**config.mk**
```make
export PLATFORM = asap7
export DESIGN_NAME = shift_unit
export DESIGN_NICKNAME = d
export VERILOG_FILES = /design/src/rtl/shift_unit_pkg.sv /design/src/rtl/shift_step.sv /design/src/rtl/shift_unit.sv
export SDC_FILE = /design/constraint.sdc
export NUM_CORES = 1
export LEC_CHECK = 0
export BUFFER_PORTS_ARGS = -buffer_cell BUFx2_ASAP7_75t_R
export CAP_MARGIN = 20
export CORE_UTILIZATION = 40
export CORNER = TC
export DETAILED_ROUTE_END_ITERATION = 16
export HOLD_SLACK_MARGIN = 15.0
export PLACE_DENSITY = 0.59
export SLEW_MARGIN = 20
export SYNTH_ARGS = -nofsm -noshare
export SYNTH_HDL_FRONTEND = slang
export SYNTH_SLANG_ARGS = --single-unit
```
**constraint.sdc**
```tcl
# times in ps, capacitances in fF
create_clock -name clk -period 377 [get_ports clk]
set_input_delay 18.85 -clock clk [delete_from_list [all_inputs] [get_ports clk]]
set_output_delay 18.85 -clock clk [all_outputs]
set_load 1 [all_outputs]
```
**src/rtl/shift_unit_pkg.sv**
```systemverilog
// Shared shifter definitions: op codes and FSM state encodings.
// Latency: none (definitions only).
// Backpressure: none (definitions only).
package shift_unit_pkg;

  // Shift operation codes driven by the control unit. Codes 3'b110 and 3'b111 act as PASS.
  localparam logic [2:0] SH_PASS = 3'b000;
  localparam logic [2:0] SH_SLL  = 3'b001;
  localparam logic [2:0] SH_SRL  = 3'b010;
  localparam logic [2:0] SH_SRA  = 3'b011;
  localparam logic [2:0] SH_ROR  = 3'b100;
  localparam logic [2:0] SH_ROL  = 3'b101;

  // Sequencer states.
  typedef enum logic [1:0] {
    SH_IDLE  = 2'd0,
    SH_SHIFT = 2'd1,
    SH_DONE  = 2'd2
  } sh_state_t;

endpackage

```
**src/rtl/shift_step.sv**
```systemverilog
// One-bit shift step for every op code. ROR/ROL exist only when SHIFT_ROTATE_EN is defined.
// Latency: purely combinational.
// Backpressure: none; the output follows the inputs.
module shift_step
  import shift_unit_pkg::*;
#(
  parameter int WIDTH = 32
) (
  input  logic [2:0]       op,
  input  logic [WIDTH-1:0] din,
  output logic [WIDTH-1:0] dout
);

  // Decode the op and move the word by one bit position. Unknown codes pass through.
  always_comb begin
    dout = din;
    case (op)
      SH_SLL: dout = {din[WIDTH-2:0], 1'b0};
      SH_SRL: dout = {1'b0, din[WIDTH-1:1]};
      SH_SRA: dout = {din[WIDTH-1], din[WIDTH-1:1]};
`ifdef SHIFT_ROTATE_EN
      SH_ROR: dout = {din[0], din[WIDTH-1:1]};
      SH_ROL: dout = {din[WIDTH-2:0], din[WIDTH-1]};
`endif
      default: dout = din;
    endcase
  end

endmodule

```
**src/rtl/shift_unit.sv**
```systemverilog
// Multicycle shifter with one bit per clock. Rotates are present only with SHIFT_ROTATE_EN.
// Latency: done pulses n+1 cycles after start is accepted; the next start is taken once busy drops.
// Backpressure: start is sampled only in IDLE. A start seen while busy is dropped, not queued.
module shift_unit
  import shift_unit_pkg::*;
#(
  parameter int WIDTH = 32,
  parameter int CNT_W = 5
) (
  input  logic             clk,
  input  logic             reset,
  input  logic             start,
  input  logic [2:0]       op,
  input  logic [WIDTH-1:0] data_in,
  input  logic [CNT_W-1:0] n,
  output logic [WIDTH-1:0] data_out,
  output logic             busy,
  output logic             done
);

  sh_state_t        state_q, state_d;
  logic [WIDTH-1:0] sr_q;
  logic [WIDTH-1:0] step_out;
  logic [CNT_W-1:0] cnt_q;
  logic [2:0]       op_q;
  logic             busy_q, done_q;

  shift_step #(.WIDTH(WIDTH)) u_step (
    .op   (op_q),
    .din  (sr_q),
    .dout (step_out)
  );

  // Next-state logic. A zero shift amount goes straight to DONE.
  always_comb begin
    state_d = state_q;
    case (state_q)
      SH_IDLE:  if (start) state_d = (n != '0) ? SH_SHIFT : SH_DONE;
      SH_SHIFT: if (cnt_q == CNT_W'(1)) state_d = SH_DONE;
      SH_DONE:  state_d = SH_IDLE;
      default:  state_d = SH_IDLE;
    endcase
  end

  // State, operand, counter and op registers, plus busy and done flags registered from the next state.
  always_ff @(posedge clk) begin
    if (reset) begin
      state_q <= SH_IDLE;
      sr_q    <= '0;
      cnt_q   <= '0;
      op_q    <= SH_PASS;
      busy_q  <= 1'b0;
      done_q  <= 1'b0;
    end else begin
      state_q <= state_d;
      busy_q  <= (state_d != SH_IDLE);
      done_q  <= (state_d == SH_DONE);
      case (state_q)
        SH_IDLE: begin
          if (start) begin
            sr_q  <= data_in;
            cnt_q <= n;
            op_q  <= op;
          end
        end
        SH_SHIFT: begin
          sr_q  <= step_out;
          cnt_q <= cnt_q - CNT_W'(1);
        end
        default: ;
      endcase
    end
  end

  assign data_out = sr_q;
  assign busy     = busy_q;
  assign done     = done_q;

endmodule

```
==> impl_metrics.tcl, run 1 <==
set metrics [dict create \
    drv_cap 0 \
    cts_resized 0 \
    layout_commonest_cell "BUFx2" \
    hold_depth 5 \
    clock_latency_ps 57 \
    peakVddDrop_mv 2.18 \
    port_buffers 76 \
    clkTransAtPathRegs_ps 45 \
    hold_end "data_out[2]" \
    fp.dieArea_um2 152 \
    fillCellCount 578 \
    crit_path_end_kind "flop" \
    r2r_setup_slack_ps 79 \
    fin_area_um2 52.0 \
    cp-start-kind "flop" \
    dpl_worst_slack_ps 78.7 \
    crit_type "flop to flop" \
    nNetsFinal 503 \
    grt_remaining_overflow 0 \
    fin_crit_sh_pct 78.9 \
    fmax_mhz 3360 \
    rr_worst_depth 5 \
    cts_setup_buffers 0 \
    cts_max_path_buffers 2 \
    cts_tree "built" \
    routabilityCongestion 0.531 \
    hpwlAfterDp_um 672 \
    core_um2 102 \
    gr-usage-all-layers_pct 8.04 \
    fin_tns_setup_ps 0 \
    die_w_um 12.3 \
    outcome "complete, no violations" \
    numCtsBuffers 5 \
    synth_nets 405 \
    utilization_pct 50.8 \
    finalSetupViolations 0 \
    boundaryPins 77 \
    synth_area_leader_cell "DFFHQNx1" \
    crit_required_ps 423 \
    vias 3651 \
    rows 37 \
    ant_nets 0 \
    tightest_slew_ps 161 \
    relSlewSlack_pct 49.6 \
    drt_first_pass_iters 4 \
    grt_pass1_vias 3537 \
    rsz0062_at_grt "false" \
    drv_slew 0 \
    r2r-start "state_q[0]" \
    start_util_pct 41.7 \
    final_cell_mix "BUFx2, INVx1, AO21x1" \
    synth.top_cell.area_share_pct 29.4 \
    wl_um 999 \
    grt_pass1_wl_um 1610 \
    synth.avg_cell_area_um2 0.118 \
    areaGrowthSynthToFinish_pct 21.8 \
    yosysWarnings 1 \
    critPathMaxFanout 22 \
    cts_sinks 43 \
    seq_area_frac_synth_pct 29.4 \
    power_leakage_uw 0.0407 \
    netlist_top_cells_area "DFFHQNx1, AOI221x1, AO21x1" \
    drt_first_iter_violations 117 \
    drc 0 \
    vias_per_cell 6.82 \
    synth.cell_area_um2 42.7 \
    root_buffer "BUFx2" \
    worst_slack_ps 79.4 \
    ys_seq_elements 43 \
    final_layout_size_suffix_gt1_share_pct 42.1 \
    finClkSkew_ps 6.33 \
    diodes 0 \
    postPlaceCellArea_um2 48.3 \
    avgRoutedWirePerCell_um 1.87 \
    h-tree-depth 2 \
    r2r_end "data_out[0]" \
    synth_cell_types 29 \
    synthCells 362 \
    min_path_type "input port to flop" \
    fin_crit_ps 298 \
    power_density_mw_per_mm2 7460 \
    grt_max_degree 44 \
    cp.arrival_ps 344 \
    hp-start "data_in[2]" \
    die_y_um 12.3 \
    finalHoldViolCount 0 \
]
## power by group
group,total [uW],switching [uW],internal (uW)
clock network,65.4,47.0,18.4
logic,144,69.8,74.2
registers,179,20.8,158
## worst max-delay path by stage
stage	start	slack [ps]	endpoint
after CTS	state_q[0]	78	data_out[0]
after floorplan	state_q[0]	157	data_out[10]
after detailed placement	state_q[0]	79	data_out[0]
after global routing	state_q[0]	66	data_out[0]
final	state_q[0]	79	data_out[0]
after global placement	state_q[0]	84	data_out[31]
## sequential cells by signal (all words and copies together), names as in the netlist
signal,cells
busy,1
cnt_q,5
data_out,32
op_q,3
state_q,2
## cells in the mapped netlist, drive strengths merged
| master | instances |
|---|---|
| AND2 | 4 |
| AND3 | 6 |
| AND4 | 2 |
| AND5 | 1 |
| AO21 | 65 |
| AO22 | 2 |
| AO31 | 1 |
| AO32 | 2 |
| AOI21 | 2 |
| AOI211 | 1 |
| AOI221 | 30 |
| BUF | 37 |
| DFFHQN | 43 |
| INV | 71 |
| NAND2 | 6 |
| NOR2 | 1 |
| OA21 | 9 |
| OA211 | 38 |
| OAI21 | 2 |
| OR2 | 2 |
| OR3 | 35 |
| OR4 | 1 |
| OR5 | 1 |
## per-stage QoR
stage	hold WS, ps	std cells	power [uW]
3_5_place_dp	55.1	484	322
5_1_grt	15.4	535	403
2_1_floorplan	38.3	362	293
6_report	16.5	535	388
4_1_cts	16.1	530	389
3_3_place_gp	54.7	484	321
## cell type report
type | count | area [um^2] | area share [%]
multi-input combinational | 211 | 24.0 | 46.1
clock inverter | 2 | 0.146 | 0.280
inverter | 71 | 3.15 | 6.05
clock buffer | 6 | 0.437 | 0.841
timing repair buffer | 128 | 9.64 | 18.5
sequential | 43 | 12.5 | 24.1
tap | 74 | 2.16 | 4.15
## cells by family after synthesis
group / after synthesis / synth area share [%]
buffers and inverters: 108 / 14.5
AND/OR/NAND/NOR: 59 / 12.7
AO/OA/AOI/OAI: 152 / 43.4
flip-flops: 43 / 29.4
## per-layer routing
| metal | track usage (%) | part of all wire (%) | wire [um] |
|---|---|---|---|
| M7 | 0 | 0 | 0 |
| M3 | 16.2 | 47 | 474 |
| M6 | 0 | 0 | 0 |
| M5 | 2.24 | 4.1 | 41 |
| M4 | 2.57 | 9.4 | 94 |
| M2 | 18.1 | 39 | 388 |
## worst max-delay path: stages, from the launching register on
cell and delay, ps:
DFFHQNx1 95, INVx2 39, NAND2x1 63, BUFx6f 42, AO21x1 23, OA211x2 25
## timing repair
action / 4_1_cts / 5_1_grt
endpoints found under the setup margin: 0 / 0
hold endpoints to repair: 37 / 5
hold buffers: 38 / 5
No activity file was read; power rests on OpenSTA's default activity.
==> inputs of run 2 (changes only) <==
==> constraint.sdc (replaced) <==
# times in ps, capacitances in fF
create_clock -name clk -period 300 [get_ports clk]
set_input_delay 15 -clock clk [delete_from_list [all_inputs] [get_ports clk]]
set_output_delay 15 -clock clk [all_outputs]
set_load 1 [all_outputs]
==> run 2 against run 1 <==
Sequential share of layout area decreased by 0.57 points. Flip-flop and latch count unchanged. Combinational power increased by 30%. Highest routed layer unchanged. Fmax increased by 10%. Largest power group unchanged. Total power increased by 29%. Global-route usage about the same.
==> impl_metrics.tcl, run 2 (synthesis gave the netlist of run 1 again) <==
set metrics [dict create \
    r2r-start "state_q[0]" \
    hpwlAfterDp_um 693 \
    layout_commonest_cell "BUFx2" \
    hp-start "data_in[28]" \
    dpl_worst_slack_ps 40.9 \
    finalSetupViolations 0 \
    wl_um 1020 \
    critPathSlowestCell "DFFHQNx1" \
    cts_tree "built" \
    r2r_end "data_out[6]" \
    ant_nets 0 \
    numCtsBuffers 5 \
    crit_top_cell "BUFx3" \
    peakVddDrop_mv 3.10 \
    wl_m2_um 371 \
    fin_crit_sh_pct 90.0 \
    port_buffers 76 \
    switching_share_pct 34.3 \
    clock_latency_ps 57 \
    p_comb_share_pct 37.4 \
    grt_pass1_wl_um 1610 \
    critPathMaxStageDelay_ps 63 \
    path_cells "BUFx3, AND2x4, AO31x2, BUFx3, OA211x2, AOI221x1" \
    crit_required_ps 341 \
    drt_first_iter_violations 68 \
    rsz0062_at_grt "false" \
    start_util_pct 41.7 \
    sequentialPowerShare_pct 44.8 \
    intPower_uw 328 \
    clkPwrFrac_pct 17.8 \
    final_layout_size_suffix_gt1_share_pct 43.9 \
    fin_tns_setup_ps 0 \
    vias_per_cell 6.89 \
    fin_crit_ps 270 \
    power_density_mw_per_mm2 9360 \
    seqCellArea_um2 12.5 \
    areaGrowthSynthToFinish_pct 24.8 \
    drv_slew 0 \
    boundaryPins 77 \
    multi_input_area_um2 24.0 \
    critPathMaxFanout 33 \
    diodes 0 \
    finClkSkew_ps 5.02 \
    drc 0 \
    core_um2 102 \
    drv_cap 0 \
    hold_depth 5 \
    min_path_type "input port to flop" \
    cts_sinks 43 \
    dr_wl_m4_um 97 \
    crit_type "flop to flop" \
    crit_path_end_kind "flop" \
    power.switching_uw 171 \
    grt_max_degree 34 \
    finalHoldViolCount 0 \
    place_inst 490 \
    vias 3787 \
    fmax_mhz 3700 \
    avgRoutedWirePerCell_um 1.85 \
    largest_reg_flops 32 \
    dr_wl_m3_um 514 \
    h-tree-depth 2 \
    rows 37 \
    power_uw 499 \
    final_cell_mix "BUFx2, INVx1, AO21x1" \
    stdcell_count 550 \
    top_layer "M5" \
    relSlewSlack_pct 65.3 \
    fillCellCount 606 \
    die_w_um 12.3 \
    drt_first_pass_iters 4 \
    whs_ps 14.9 \
    root_buffer "BUFx2" \
    hold_end "data_out[28]" \
    clkTransAtPathRegs_ps 41 \
    cts_max_path_buffers 2 \
    r2r_setup_slack_ps 30 \
    die_y_um 12.3 \
    gr-usage-all-layers_pct 8.04 \
    rr_worst_depth 6 \
    grt_pass1_vias 3634 \
    routabilityCongestion 0.534 \
    worst_slack_ps 30.0 \
    cp-start-kind "flop" \
    grt_remaining_overflow 0 \
    tightest_slew_ps 111 \
    cp.arrival_ps 311 \
    cts_resized 0 \
    fp.dieArea_um2 152 \
    power_leakage_uw 0.0423 \
    outcome "complete, no violations" \
    nNetsFinal 518 \
]
[run 2: power groups by stage]
stage          Combinational (uW)  Sequential (uW)  Clock (uW)
3_5_place_dp                  176              231           0
6_report                      187              224        88.8
4_1_cts                       186              224        90.0
2_1_floorplan                 142              226           0
3_3_place_gp                  175              231           0
5_1_grt                       197              225        94.9
[run 2: how the worst max path moves through the flow]
stage	startpoint	end	slack, ps	cells past startpoint
after global placement	state_q[0]	data_out[27]	43	6
after CTS	state_q[0]	data_out[9]	31	6
after floorplan	state_q[0]	data_out[10]	80	6
after global routing	state_q[0]	data_out[22]	23	6
after detailed placement	state_q[0]	data_out[2]	41	6
final	state_q[0]	data_out[6]	30	6
[run 2: timing repair]
| item | 4_1_cts | 5_1_grt |
|---|---|---|
| endpoints found under the hold margin | 42 | 6 |
| setup buffers | 0 | 0 |
| hold buffers | 46 | 6 |
[run 2: layout make-up]
cell class              count  share of cell area (%)
inverters                  71                    5.91
multi-input cells         211                    45.0
flip-flops and latches     43                    23.5
clock buffers               8                    1.26
repair buffers            143                    20.3
well taps                  74                    4.05
[run 2: worst max-delay path, delay by kind of cell (launching register included)]
kind,cells,cell delay (ps)
simple gates,1,24
buf+inv,2,73
compound gates,3,90
flops,1,63
[run 2: metrics by stage]
step | util, % | cell area (um^2)
4_1_cts | 51.6 | 52.9
2_1_floorplan | - | 42.7
3_3_place_gp | 47.7 | 48.8
5_1_grt | 52.0 | 53.3
6_report | 52.0 | 53.3
3_5_place_dp | 47.7 | 48.8
[run 2: routing by layer]
metal,track usage [%],vias up
M1,-,1514
M2,16.9,1987
M3,17.5,239
M4,2.51,47
M5,1.91,0
M6,0,0
M7,0,-
==> inputs of run 3 (changes only) <==
--- a/config.mk
+++ b/config.mk
@@ -11,7 +11,7 @@
 export CORNER = TC
 export DETAILED_ROUTE_END_ITERATION = 16
 export HOLD_SLACK_MARGIN = 15.0
-export PLACE_DENSITY = 0.59
+export PLACE_DENSITY = 0.62
 export SLEW_MARGIN = 20
 export SYNTH_ARGS = -nofsm -noshare
 export SYNTH_HDL_FRONTEND = slang
==> constraint.sdc (replaced) <==
# times in ps, capacitances in fF
create_clock -name clk -period 240 [get_ports clk]
set_input_delay 12 -clock clk [delete_from_list [all_inputs] [get_ports clk]]
set_output_delay 12 -clock clk [all_outputs]
set_load 1 [all_outputs]
==> run 3 against run 2 <==
Worst hold slack gained 2.3 ps. First-iteration DRC count grew 110%. Register-to-register slack lost 22 ps. Core utilization grew 3.9 points. Flip-flop and latch count is the same. Sequential power grew 25%. Cell area grew 7.5%. Total power grew 46%. Combinational power grew 35%. Clock power grew 120%. Cell count grew 7.3%.
==> impl_metrics.tcl, run 3 (synthesis gave the netlist of run 1 again) <==
set metrics [dict create \
    outcome "complete, no violations" \
    finClkSkew_ps 6.24 \
    cp-start-kind "flop" \
    vias_per_cell 6.59 \
    die_y_um 12.3 \
    ant_nets 0 \
    crit_required_ps 281 \
    critPathMaxStageDelay_ps 73 \
    h-tree-depth 2 \
    tightest_slew_ps 112 \
    power_density_mw_per_mm2 12700 \
    grt_pass1_vias 3762 \
    drc 0 \
    fillCellCount 562 \
    relSlewSlack_pct 64.9 \
    fin_crit_ps 232 \
    postPlaceCellArea_um2 49.6 \
    clkTransAtPathRegs_ps 43 \
    root_buffer "BUFx2" \
    cts_max_path_buffers 2 \
    areaGrowthSynthToFinish_pct 34.2 \
    die_w_um 12.3 \
    min_path_type "input port to flop" \
    start_util_pct 41.7 \
    crit_path_end_kind "flop" \
    cts_tree "built" \
    diodes 0 \
    grt_max_degree 32 \
    finalHoldViolCount 0 \
    boundaryPins 77 \
    fmax_mhz 4310 \
    path_buf_inv 1 \
    peakVddDrop_mv 4.42 \
    vias 3888 \
    whs_ps 17.2 \
    clock_latency_ps 58 \
    grt_remaining_overflow 0 \
    grt_pass1_wl_um 1700 \
    layout_commonest_cell "BUFx2" \
    power_leakage_uw 0.0476 \
    gr-usage-all-layers_pct 8.49 \
    port_buffers 76 \
    nNetsFinal 558 \
    fin_crit_sh_pct 96.7 \
    drv_slew 0 \
    cp.arrival_ps 273 \
    finalSetupViolations 0 \
    avgRoutedWirePerCell_um 1.78 \
    hpwlAfterDp_um 701 \
    routabilityCongestion 0.531 \
    final_layout_size_suffix_gt1_share_pct 48.8 \
    final_cell_mix "BUFx2, INVx1, AO21x1" \
    fin_area_um2 57.3 \
    cts_sinks 43 \
    crit_family "compound AO/OA/AOI/OAI gates" \
    drt_first_iter_violations 145 \
    numCtsBuffers 5 \
    largest_reg_flops 32 \
    wl_um 1050 \
    core_um2 102 \
    rsz0062_at_grt "false" \
    drv_cap 0 \
    path_cells "AND2x4, AO31x2, BUFx4f, OA211x2, AOI221x1" \
    fp.dieArea_um2 152 \
    crit_type "flop to flop" \
    critPathSlowestCell "DFFHQNx1" \
    critPathMaxFanout 15 \
    drt_first_pass_iters 3 \
    rows 37 \
]
[run 3: cell types whose count changed in the layout (fill, tap and decap cells not counted), sizes merged]
cell,previous run,this run
BUF,151,191
[run 3: report_power, final]
group | switching, uW | leakage, uW | internal [uW]
Combinational | 116 | 0.0357 | 136
Clock | 75.9 | 0.00208 | 121
Sequential | 32.0 | 0.00979 | 248
[run 3: worst register-to-register path: cells and delay by family, from the launching register on]
kind | cells | stage delay (ps)
compound gates | 3 | 86
flops | 1 | 73
simple gates | 1 | 31
buf+inv | 1 | 29
[run 3: per-layer routing]
metal,vias to the layer above,routed length (um),share of wire (%),global-route usage [%]
M6,0,0,0,0
M3,217,520,50,17.9
M4,54,98,9.3,2.72
M7,-,0,0,0
M2,2023,388,37,18.2
M1,1594,-,-,-
M5,0,42,4.0,2.38
[run 3: worst paths after layout]
check,endpoint,slack [ps],depth (start not counted),start
max reg2reg,data_out[22],8,5,state_q[0]
max,data_out[22],8,5,state_q[0]
min,data_out[13],17,5,data_in[13]
min reg2reg,data_out[1],66,1,data_out[1]
[run 3: what timing repair did]
| item | 4_1_cts | 5_1_grt |
|---|---|---|
| hold buffers | 78 | 1 |
| resized for setup | 2 | 3 |
| endpoints found under the setup margin | 28 | 17 |
| endpoints found under the hold margin | 42 | 1 |
| setup buffers | 1 | 3 |
[run 3: metrics by stage]
| stage | std cells | TNS (ps) | utilization (%) | total power (uW) | setup slack [ps] |
|---|---|---|---|---|---|
| after floorplan | 362 | 0 | - | 460 | 20.3 |
| after global placement | 499 | 0 | 48.4 | 514 | 3.52 |
| after detailed placement | 499 | -19.7 | 48.4 | 515 | -2.46 |
| after CTS | 586 | 0 | 55.5 | 728 | 2.55 |
| after global routing | 590 | 0 | 55.9 | 752 | 1.73 |
| final | 590 | 0 | 55.9 | 729 | 7.94 |
[run 3: final cells by class]
type | instances | area, um^2 | area share, %
clock buffer | 8 | 1.44 | 2.52
inverter | 71 | 3.16 | 5.52
timing repair buffer | 183 | 14.0 | 24.3
multi-input combinational | 211 | 24.0 | 41.9
sequential | 43 | 12.6 | 21.9
tap | 74 | 2.16 | 3.76
